<file path="config.mk">
export PLATFORM = ihp-sg13g2
export DESIGN_NAME = axi4_lite_master
export DESIGN_NICKNAME = d
export VERILOG_FILES = /design/src/rtl/axi4_lite_pkg.sv /design/src/rtl/axi4_lite_master.sv
export SDC_FILE = /design/constraint.sdc
export NUM_CORES = 1
export LEC_CHECK = 0
export ABC_AREA = 0
export BUFFER_PORTS_ARGS = -buffer_cell sg13g2_buf_1
export CAP_MARGIN = 5
export CORE_MARGIN = 20
export CORE_UTILIZATION = 30
export DETAILED_ROUTE_END_ITERATION = 6
export GPL_TIMING_DRIVEN = 0
export PLACE_DENSITY = 0.59
export SETUP_SLACK_MARGIN = 0.15
export SLEW_MARGIN = 0
export SYNTH_ARGS = -nofsm -noshare
export SYNTH_HDL_FRONTEND = slang
export SYNTH_SLANG_ARGS = --single-unit
</file>
<file path="constraint.sdc">
create_clock -name iCLK -period 1.1 [get_ports iCLK]
set_clock_uncertainty 0.2 [all_clocks]
set_input_delay 0.165 -clock iCLK [delete_from_list [all_inputs] [get_ports iCLK]]
set_output_delay 0.165 -clock iCLK [all_outputs]
set_load 0.05 [all_outputs]
</file>
<file path="src/rtl/axi4_lite_pkg.sv">
// AXI4-Lite shared definitions: response codes and the initiator FSM encoding.
// Reused by the slave-side wrappers.
package axi4_lite_pkg;

   typedef enum logic [1:0] {
      RESP_OKAY   = 2'b00,
      RESP_EXOKAY = 2'b01,
      RESP_SLVERR = 2'b10,
      RESP_DECERR = 2'b11
   } resp_e;

   typedef enum logic [2:0] {
      ST_IDLE,
      ST_WR_REQ,
      ST_WR_RESP,
      ST_RD_REQ,
      ST_RD_DATA
   } state_e;

   // SLVERR and DECERR both have the upper bit set
   function automatic logic resp_is_err(input logic [1:0] resp);
      return resp[1];
   endfunction

endpackage

</file>
<file path="src/rtl/axi4_lite_master.sv">
// AXI4-Lite initiator: one outstanding load/store from the core, mapped onto
// the AW/W/B and AR/R channels. All outputs registered except oREADY.
module axi4_lite_master
   import axi4_lite_pkg::*;
#(
   parameter int          ADDR_WIDTH = 32,
   parameter int          DATA_WIDTH = 32,
   parameter logic [2:0]  PROT       = 3'b000
) (
   input  logic                      iCLK,
   input  logic                      iRST,
   input  logic                      iREQ,
   input  logic                      iWE,
   input  logic [ADDR_WIDTH-1:0]     iADDR,
   input  logic [DATA_WIDTH-1:0]     iWDATA,
   input  logic [DATA_WIDTH/8-1:0]   iWSTRB,
   output logic                      oREADY,
   output logic                      oDONE,
   output logic [DATA_WIDTH-1:0]     oRDATA,
   output logic [1:0]                oRESP,
   output logic                      oERR,
   output logic                      m_AWVALID,
   input  logic                      m_AWREADY,
   output logic [ADDR_WIDTH-1:0]     m_AWADDR,
   output logic [2:0]                m_AWPROT,
   output logic                      m_WVALID,
   input  logic                      m_WREADY,
   output logic [DATA_WIDTH-1:0]     m_WDATA,
   output logic [DATA_WIDTH/8-1:0]   m_WSTRB,
   input  logic                      m_BVALID,
   output logic                      m_BREADY,
   input  logic [1:0]                m_BRESP,
   output logic                      m_ARVALID,
   input  logic                      m_ARREADY,
   output logic [ADDR_WIDTH-1:0]     m_ARADDR,
   output logic [2:0]                m_ARPROT,
   input  logic                      m_RVALID,
   output logic                      m_RREADY,
   input  logic [DATA_WIDTH-1:0]     m_RDATA,
   input  logic [1:0]                m_RRESP
);

   state_e                    state_q, state_d;
   logic                      awv_q, awv_d;
   logic                      wv_q, wv_d;
   logic                      bready_q, bready_d;
   logic                      arv_q, arv_d;
   logic                      rready_q, rready_d;
   logic                      aw_done_q, aw_done_d;
   logic                      w_done_q, w_done_d;
   logic                      done_q, done_d;
   logic                      err_q, err_d;
   logic [1:0]                resp_q, resp_d;
   logic [DATA_WIDTH-1:0]     rdata_q, rdata_d;
   logic [ADDR_WIDTH-1:0]     addr_q, addr_d;
   logic [DATA_WIDTH-1:0]     wdata_q, wdata_d;
   logic [DATA_WIDTH/8-1:0]   wstrb_q, wstrb_d;

   always_ff @(posedge iCLK or negedge iRST) begin
      if (!iRST) begin
         state_q   <= ST_IDLE;
         awv_q     <= 1'b0;
         wv_q      <= 1'b0;
         bready_q  <= 1'b0;
         arv_q     <= 1'b0;
         rready_q  <= 1'b0;
         aw_done_q <= 1'b0;
         w_done_q  <= 1'b0;
         done_q    <= 1'b0;
         err_q     <= 1'b0;
         resp_q    <= '0;
         rdata_q   <= '0;
         addr_q    <= '0;
         wdata_q   <= '0;
         wstrb_q   <= '0;
      end else begin
         state_q   <= state_d;
         awv_q     <= awv_d;
         wv_q      <= wv_d;
         bready_q  <= bready_d;
         arv_q     <= arv_d;
         rready_q  <= rready_d;
         aw_done_q <= aw_done_d;
         w_done_q  <= w_done_d;
         done_q    <= done_d;
         err_q     <= err_d;
         resp_q    <= resp_d;
         rdata_q   <= rdata_d;
         addr_q    <= addr_d;
         wdata_q   <= wdata_d;
         wstrb_q   <= wstrb_d;
      end
   end

   always_comb begin
      state_d   = state_q;
      awv_d     = awv_q;
      wv_d      = wv_q;
      bready_d  = bready_q;
      arv_d     = arv_q;
      rready_d  = rready_q;
      aw_done_d = aw_done_q;
      w_done_d  = w_done_q;
      done_d    = 1'b0;
      err_d     = 1'b0;
      resp_d    = resp_q;
      rdata_d   = rdata_q;
      addr_d    = addr_q;
      wdata_d   = wdata_q;
      wstrb_d   = wstrb_q;
      unique case (state_q)
         ST_IDLE: begin
            if (iREQ) begin
               addr_d = iADDR;
               if (iWE) begin
                  wdata_d   = iWDATA;
                  wstrb_d   = iWSTRB;
                  awv_d     = 1'b1;
                  wv_d      = 1'b1;
                  aw_done_d = 1'b0;
                  w_done_d  = 1'b0;
                  state_d   = ST_WR_REQ;
               end else begin
                  arv_d   = 1'b1;
                  state_d = ST_RD_REQ;
               end
            end
         end
         ST_WR_REQ: begin
            if (awv_q && m_AWREADY) begin
               awv_d     = 1'b0;
               aw_done_d = 1'b1;
            end
            if (wv_q && m_WREADY) begin
               wv_d     = 1'b0;
               w_done_d = 1'b1;
            end
            // both channels may finish in the same cycle
            if (aw_done_d && w_done_d) begin
               aw_done_d = 1'b0;
               w_done_d  = 1'b0;
               bready_d  = 1'b1;
               state_d   = ST_WR_RESP;
            end
         end
         ST_WR_RESP: begin
            if (bready_q && m_BVALID) begin
               bready_d = 1'b0;
               resp_d   = m_BRESP;
               err_d    = resp_is_err(m_BRESP);
               done_d   = 1'b1;
               state_d  = ST_IDLE;
            end
         end
         ST_RD_REQ: begin
            if (arv_q && m_ARREADY) begin
               arv_d    = 1'b0;
               rready_d = 1'b1;
               state_d  = ST_RD_DATA;
            end
         end
         ST_RD_DATA: begin
            if (rready_q && m_RVALID) begin
               rready_d = 1'b0;
               rdata_d  = m_RDATA;
               resp_d   = m_RRESP;
               err_d    = resp_is_err(m_RRESP);
               done_d   = 1'b1;
               state_d  = ST_IDLE;
            end
         end
         default: state_d = ST_IDLE;
      endcase
   end

   assign oREADY    = (state_q == ST_IDLE);
   assign oDONE     = done_q;
   assign oERR      = err_q;
   assign oRESP     = resp_q;
   assign oRDATA    = rdata_q;
   assign m_AWVALID = awv_q;
   assign m_AWADDR  = addr_q;
   assign m_AWPROT  = PROT;
   assign m_WVALID  = wv_q;
   assign m_WDATA   = wdata_q;
   assign m_WSTRB   = wstrb_q;
   assign m_BREADY  = bready_q;
   assign m_ARVALID = arv_q;
   assign m_ARADDR  = addr_q;
   assign m_ARPROT  = PROT;
   assign m_RREADY  = rready_q;

endmodule

</file>
==> summary.md, run 1 <==
### Setup path
* 1.14 ns — required time at the worst-slack endpoint
* compound AO/OA/AOI/OAI gates — Worst path top cell family by delay
* 1.35 ns — critical path arrival
* 6 — largest fanout on the critical path
* buf_8 > buf_16 > buf_1 > and2_1 > a221oi_1 > mux2_1 > a22oi_1 — critical path, cell by cell
* 0.25 ns — maximum single-stage delay on the critical path
* flop — startpoint type of the worst setup path
* flop to flop — critical path type
* 3 — number of buffer and inverter instances along the worst setup path
* a221oi_1 — worst-path cell with the longest stage delay
* flop — kind of end point of the critical path

### Floorplanning
* 209 µm — vertical die dimension
* 28100 µm² — Core Footprint
* 30.6% — Initial Utilization
* 44 — site row count
* 0 — Well Taps
* 261 — number of top-level pins
* 209 µm — horizontal extent of the die
* 43800 µm² — Total Die Area

### Power
* 1680 nW/µm² — power density of the placed cells
* 0.844 µW — leakage power
* 33400 µW — post-layout power
* 0.0650 V — Worst VDD drop

### Timing
* 1 — number of max-fanout violations in the final report
* -0.0687 ns — worst hold margin
* -11.13 ns — Post-Route Setup TNS
* -0.205 ns — final worst setup slack
* 1.30 ns — final worst path period need
* yes — RSZ-0062 raised after global routing
* 766 MHz — fmax
* 0.264 ns — Slew @ Worst Pin
* 0 — count of final max-slew check failures
* 1 — final-report hold violation count
* 89.5% — worst max-slew margin expressed relative to the limit
* 119% — final clock period utilization by the worst path
* 135 — total setup violations reported at the end of the flow

### Yosys
* 114 — flop and latch count out of synthesis
* multiplexers — main combinational cell family by area after synthesis
* 1 — synthesis warning total
* 25 — Synth cell types
* 64.9% — share of synthesized area occupied by flip-flops and latches
* 3.01% — compound-cell area share of the yosys netlist
* 338 — Post-Synthesis Cells
* 0% — parity-gate share of the synthesized area counting xor and xnor cells
* 3.40% — post-synthesis simple-gate area fraction
* 25.4 µm² — Avg Inst Size Synth
* 21.7% — fraction of synthesized area in multiplexers
* 8600 µm² — Post-Syn Area

### Routing
* 5018 — via count of the routed design
* 5.36 — number of vias per cell
* 0 — count of unresolved DRC violations after routing
* 4 — Pre-antenna DRT Iters
* 326 — violation count after the first detailed-route iteration
* 37.3 µm — mean routed wirelength per cell
* 34900 µm — overall routed net length
* 0 — antenna-violating nets left

### Cells and area
* 43.8% — share of cells above drive strength 1
* 19900 µm² — post-layout instance area
* 131% — area added between synthesis and finish
* buf_1 — most common cell after layout, fill and taps aside
* 1036 — NumNets Final
* 0 — ant diodes
* buf_1, buf_8, dfrbpq_2 — most frequent cells in the layout
* 936 — number of standard cells in the final layout excluding fillers

### Clock tree
* 114 — number of clock sinks
* 110 — hold-fix buffer count after cts
* 0.37 ns — Worst-Skew Late Latency
* buf_8 — cell at the root of the clock tree
* 0.03 ns — clock-pin transition on the worst setup and hold timing paths
* 5 — maximum level of the CTS H-tree
* 49 — clock buffers created by TritonCTS
* 3 — Clock Path Buffers
* built — clock tree from TritonCTS

### Place
* 254 — IO buf count
* 0.615 — RD Place Congestion
* 629 — Placed Cells incl. Taps
* 10800 µm² — Area after DPL
* 18100 µm — hpwl dp

### Global route
* 17 — pin count of the biggest net entering global routing
* 5252 — vias in the first global route
* 0 — number of antenna violations at the first check in global routing
* 45700 µm — global-route wire length before repair
* 9.64% — global routing usage summed across all routing layers
* 0 — remaining global-route overflow

### Flow run
* 0 — maxcap violations

### Run status
* hold timing, fanout limit, setup timing — violations in the final reports
* finished with violations — outcome

### Min path
* primary input to flop — type of the tightest min-delay check

-- cells in the mapped netlist --
master	n	area share (%)
inv_1	8	0.51
and3_1	1	0.15
nor2_2	1	0.13
buf_2	1	0.11
a22oi_1	6	0.76
a221oi_1	1	0.17
tielo	1	0.084
nor2b_1	2	0.21
dfrbpq_1	114	65
o21ai_1	11	1.2
nor3_2	1	0.19
nand2b_1	3	0.32
buf_1	39	3.3
nor2_1	5	0.42
nor3_1	1	0.11
buf_4	6	1.0
nand2_1	8	0.68
nand4_1	1	0.13
a21o_1	2	0.30
mux2_1	103	22
and2_1	3	0.32
nand2_2	1	0.13
nand3_1	6	0.63
buf_8	7	1.9
a21oi_1	6	0.63
-- state kept, by name, summed over array words and instances (netlist names) --
name / count
m_ARADDR: 32
m_WDATA: 32
oRDATA: 32
m_WSTRB: 4
state_q: 3
oRESP: 2
aw_done_q: 1
m_ARVALID: 1
m_AWVALID: 1
m_BREADY: 1
m_RREADY: 1
m_WVALID: 1
oDONE: 1
oERR: 1
w_done_q: 1
-- routing by layer --
metal / wire length, µm / GRT usage (%) / vias up / part of all wire (%)
Metal4: 1730 / 0.554 / 0 / 5.0
Metal2: 20300 / 26.5 / 2438 / 58
Metal3: 12800 / 13.1 / 164 / 37
Metal5: 0 / 0 / - / 0
Metal1: - / - / 2416 / -
-- path summary, 6_finish.rpt --
check                           depth (start not counted)            to       start  slack [ns]
worst max-delay path                                    7    state_q[1]  state_q[1]       -0.20
worst min-delay path                                    3      m_BREADY    m_BVALID       -0.07
min in group asynchronous                               2    state_q[2]        iRST           0
max in group asynchronous                               4  m_ARADDR[30]        iRST        0.21
worst max register to register                          7    state_q[1]  state_q[1]       -0.20
worst min register to register                          2      w_done_q    w_done_q        0.10
-- timing repair --
| action | in CTS | in global routing |
|---|---|---|
| setup buffers | 81 | 52 |
| hold endpoints to repair | 112 | 1 |
| pin swaps | 18 | 14 |
| endpoints found under the setup margin | 319 | 308 |
| gates resized for setup | 650 | 89 |
-- cell families (layout without fill, tap and decap cells) --
logic type             count (synthesis)  after routing
multiplexers                         103            103
AND/OR/NAND/NOR                       33             33
other                                  1              6
AO/OA/AOI/OAI                         26             26
flip-flops                           114            114
buffers and inverters                 61            654
-- metrics by stage --
step	hold WS [ns]	setup slack [ns]	utilization [%]
2_1_floorplan	0.0339	-0.212	-
3_3_place_gp	0.0891	-2.22	37.6
3_5_place_dp	0.0941	-0.677	38.4
4_1_cts	-0.102	-0.163	64.5
5_1_grt	-0.0799	-0.244	70.7
6_report	-0.0687	-0.205	70.7
-- cell type report --
class	count	area [µm²]
Buffer	53	1300
Clock buffer	50	1510
Clock inverter	14	76.2
Fill cell	1015	8240
Inverter	8	45.4
Multi-Input combinational cell	162	2460
Sequential cell	114	5790
Tie cell	6	43.5
Timing Repair Buffer	529	8630
-- worst min-delay path: stages --
cell,delay [ns]
buf_1,0.06
and3_1,0.13
a21oi_2,0.08
-- where the power goes --
part	total, µW	internal, µW	switching (µW)
Sequential	10200	8810	1420
Combinational	17100	9700	7370
Clock	6140	4350	1790
Note: power is estimated with default switching activity, not from simulation.
==> run 2, diff against run 1 <==
- PLACE_DENSITY: 0.59 -> 0.66
==> run 2 against run 1 <==
- the flow finishes with violations (fanout limit, setup timing)
- core utilization up 0.14 points
- first-iteration DRC count down 2.8%
- sequential cell count unchanged
- non-clock buffer count down 4
- sequential power about the same
- critical path depth up 1
- via count down 0.60%
- register-to-register slack worse by 0.03 ns
- die area unchanged
- worst hold slack better by 0.075 ns
- total power up 0.71%
- largest cell class unchanged
- highest routed layer unchanged
==> summary.md, run 2 (synthesis results as in run 1) <==
### Place
* 254 — IO buf count, unchanged
* 10800 µm² — Area after DPL, unchanged
* 629 — Placed Cells incl. Taps, unchanged
* 18000 µm — hpwl dp, was 18100 µm
* 0.615 — RD Place Congestion, about the same

### Global route
* 45800 µm — global-route wire length before repair, was 45700 µm
* 5167 — vias in the first global route, was 5252
* 17 — pin count of the biggest net entering global routing, unchanged
* 0 — number of antenna violations at the first check in global routing, unchanged
* 0 — remaining global-route overflow, unchanged
* 9.67% — global routing usage summed across all routing layers, was 9.64%

### Timing
* 0.248 ns — Slew @ Worst Pin, was 0.264 ns
* 121% — final clock period utilization by the worst path, was 119%
* yes — RSZ-0062 raised after global routing, unchanged
* 90.1% — worst max-slew margin expressed relative to the limit, was 89.5%
* 0.00636 ns — worst hold margin, was -0.0687 ns
* 1.33 ns — final worst path period need, was 1.30 ns
* 0 — count of final max-slew check failures, unchanged
* 1 — number of max-fanout violations in the final report, unchanged
* -0.230 ns — final worst setup slack, was -0.205 ns
* 141 — total setup violations reported at the end of the flow, was 135
* 0 — final-report hold violation count, was 1
* -16.89 ns — Post-Route Setup TNS, was -11.13 ns
* 752 MHz — fmax, was 766 MHz

### Floorplanning
* 209 µm — horizontal extent of the die, unchanged
* 261 — number of top-level pins, unchanged
* 28100 µm² — Core Footprint, unchanged
* 44 — site row count, unchanged
* 43800 µm² — Total Die Area, unchanged
* 0 — Well Taps, unchanged
* 209 µm — vertical die dimension, unchanged
* 30.6% — Initial Utilization, unchanged

### Power
* 30.3% — part of the total power dissipated in sequential elements, was 30.6%
* 1690 nW/µm² — power density of the placed cells, was 1680 nW/µm²
* 18.3% — power share of the clock group, was 18.4%
* 0.845 µW — leakage power, was 0.844 µW
* 10700 µW — reported net switching power, was 10600 µW
* 51.3% — combinational fraction of design power, was 51.1%
* 23000 µW — internal power, was 22900 µW
* 0.0234 V — Worst VDD drop, was 0.0650 V
* 31.8% — Switching Fraction, was 31.6%

### Routing
* 35200 µm — overall routed net length, was 34900 µm
* 37.8 µm — mean routed wirelength per cell, was 37.3 µm
* 0 — antenna-violating nets left, unchanged
* 4988 — via count of the routed design, was 5018
* 5.36 — number of vias per cell, about the same
* 0 — count of unresolved DRC violations after routing, unchanged
* 4 — Pre-antenna DRT Iters, unchanged
* 317 — violation count after the first detailed-route iteration, was 326

### Clock tree
* 49 — clock buffers created by TritonCTS, unchanged
* 3 — Clock Path Buffers, unchanged
* 114 — number of clock sinks, unchanged
* 110 — hold-fix buffer count after cts, unchanged
* buf_8 — cell at the root of the clock tree, unchanged
* 5 — maximum level of the CTS H-tree, unchanged
* built — clock tree from TritonCTS, unchanged
* 0.37 ns — Worst-Skew Late Latency, about the same
* 0.02 ns — clock-pin transition on the worst setup and hold timing paths, was 0.03 ns

### Cells and area
* 19900 µm² — post-layout instance area, about the same
* 0 — ant diodes, unchanged
* buf_1 — most common cell after layout, fill and taps aside, unchanged
* buf_1, buf_8, dlygate4sd3_1 — most frequent cells in the layout, was buf_1, buf_8, dfrbpq_2
* 1017 — count of filler cells inserted in the layout, was 1015
* 43.9% — share of cells above drive strength 1, was 43.8%
* 70.8% — Final Core Density, was 70.7%
* 931 — number of standard cells in the final layout excluding fillers, was 936
* 1032 — NumNets Final, was 1036
* 131% — area added between synthesis and finish, about the same

### Setup path
* flop to flop — critical path type, unchanged
* 4 — largest fanout on the critical path, was 6
* 1.15 ns — required time at the worst-slack endpoint, was 1.14 ns
* 1.38 ns — critical path arrival, was 1.35 ns
* flop — startpoint type of the worst setup path, unchanged
* flop — kind of end point of the critical path, unchanged

### Run status
* fanout limit, setup timing — violations in the final reports, was hold timing, fanout limit, setup timing
* finished with violations — outcome, unchanged

### Min path
* primary input to flop — type of the tightest min-delay check, unchanged

### Flow run
* 0 — maxcap violations, unchanged

-- run 2: cell count changes in the layout (fill, tap and decap cells not counted), sizes merged --
cell and change:
buf -5
-- run 2: final timing paths --
path,from,to,slack [ns],depth (start not counted)
setup reg to reg,state_q[0],oRDATA[2],-0.23,8
max in group asynchronous,iRST,m_WDATA[26],0.20,4
hold reg to reg,aw_done_q,aw_done_q,0.10,2
hold / removal,m_BVALID,m_BREADY,0.006,4
min in group asynchronous,iRST,oRESP[1],0.02,2
setup / recovery,state_q[0],oRDATA[2],-0.23,8
-- run 2: area by class of cell --
cell class | instances | area [µm²] | share of cell area (%)
repair buffers | 525 | 8710 | 43.8
inverters | 8 | 45.4 | 0.228
tie cells | 6 | 43.5 | 0.219
plain buffers | 53 | 1280 | 6.45
clock inverters | 14 | 76.2 | 0.383
clock buffers | 49 | 1500 | 7.56
multi-input cells | 162 | 2460 | 12.3
flip-flops and latches | 114 | 5780 | 29.1
-- run 2: timing repair --
item	in CTS	in global routing
endpoints found under the hold margin	113	1
setup buffers	78	51
resized for setup	651	74
endpoints found under the setup margin	288	293
pin swaps	14	11
gates cloned	0	0
-- run 2: critical path, stage by stage, from the launching register on --
cell      delay [ns]
dfrbpq_2        0.21
buf_8           0.08
buf_1           0.08
nor2_2          0.07
nand3_1         0.11
buf_8           0.13
buf_16          0.08
buf_1           0.10
mux2_1          0.15
-- run 2: power by group through the flow --
stage	Clock, µW	Sequential (µW)	Combinational, µW
after CTS	6070	9930	14300
after floorplan	0	12200	3140
after global placement	0	9210	8280
after global routing	6470	10300	17800
after detailed placement	0	9220	8430
final	6180	10200	17300
-- run 2: metrics by stage --
stage | power, µW | setup WS [ns]
detailed placement | 17700 | -0.318
floorplan | 15400 | -0.212
CTS | 30300 | -0.174
finish | 33700 | -0.230
global placement | 17500 | -2.18
global route | 34700 | -0.290
-- run 2: metal layers --
layer | wire (µm) | global-route usage (%) | vias up
Metal2 | 20800 | 26.3 | 2425
Metal1 | - | - | 2403
Metal4 | 1710 | 0.927 | 0
Metal3 | 12800 | 13.1 | 160
Metal5 | 0 | 0 | -
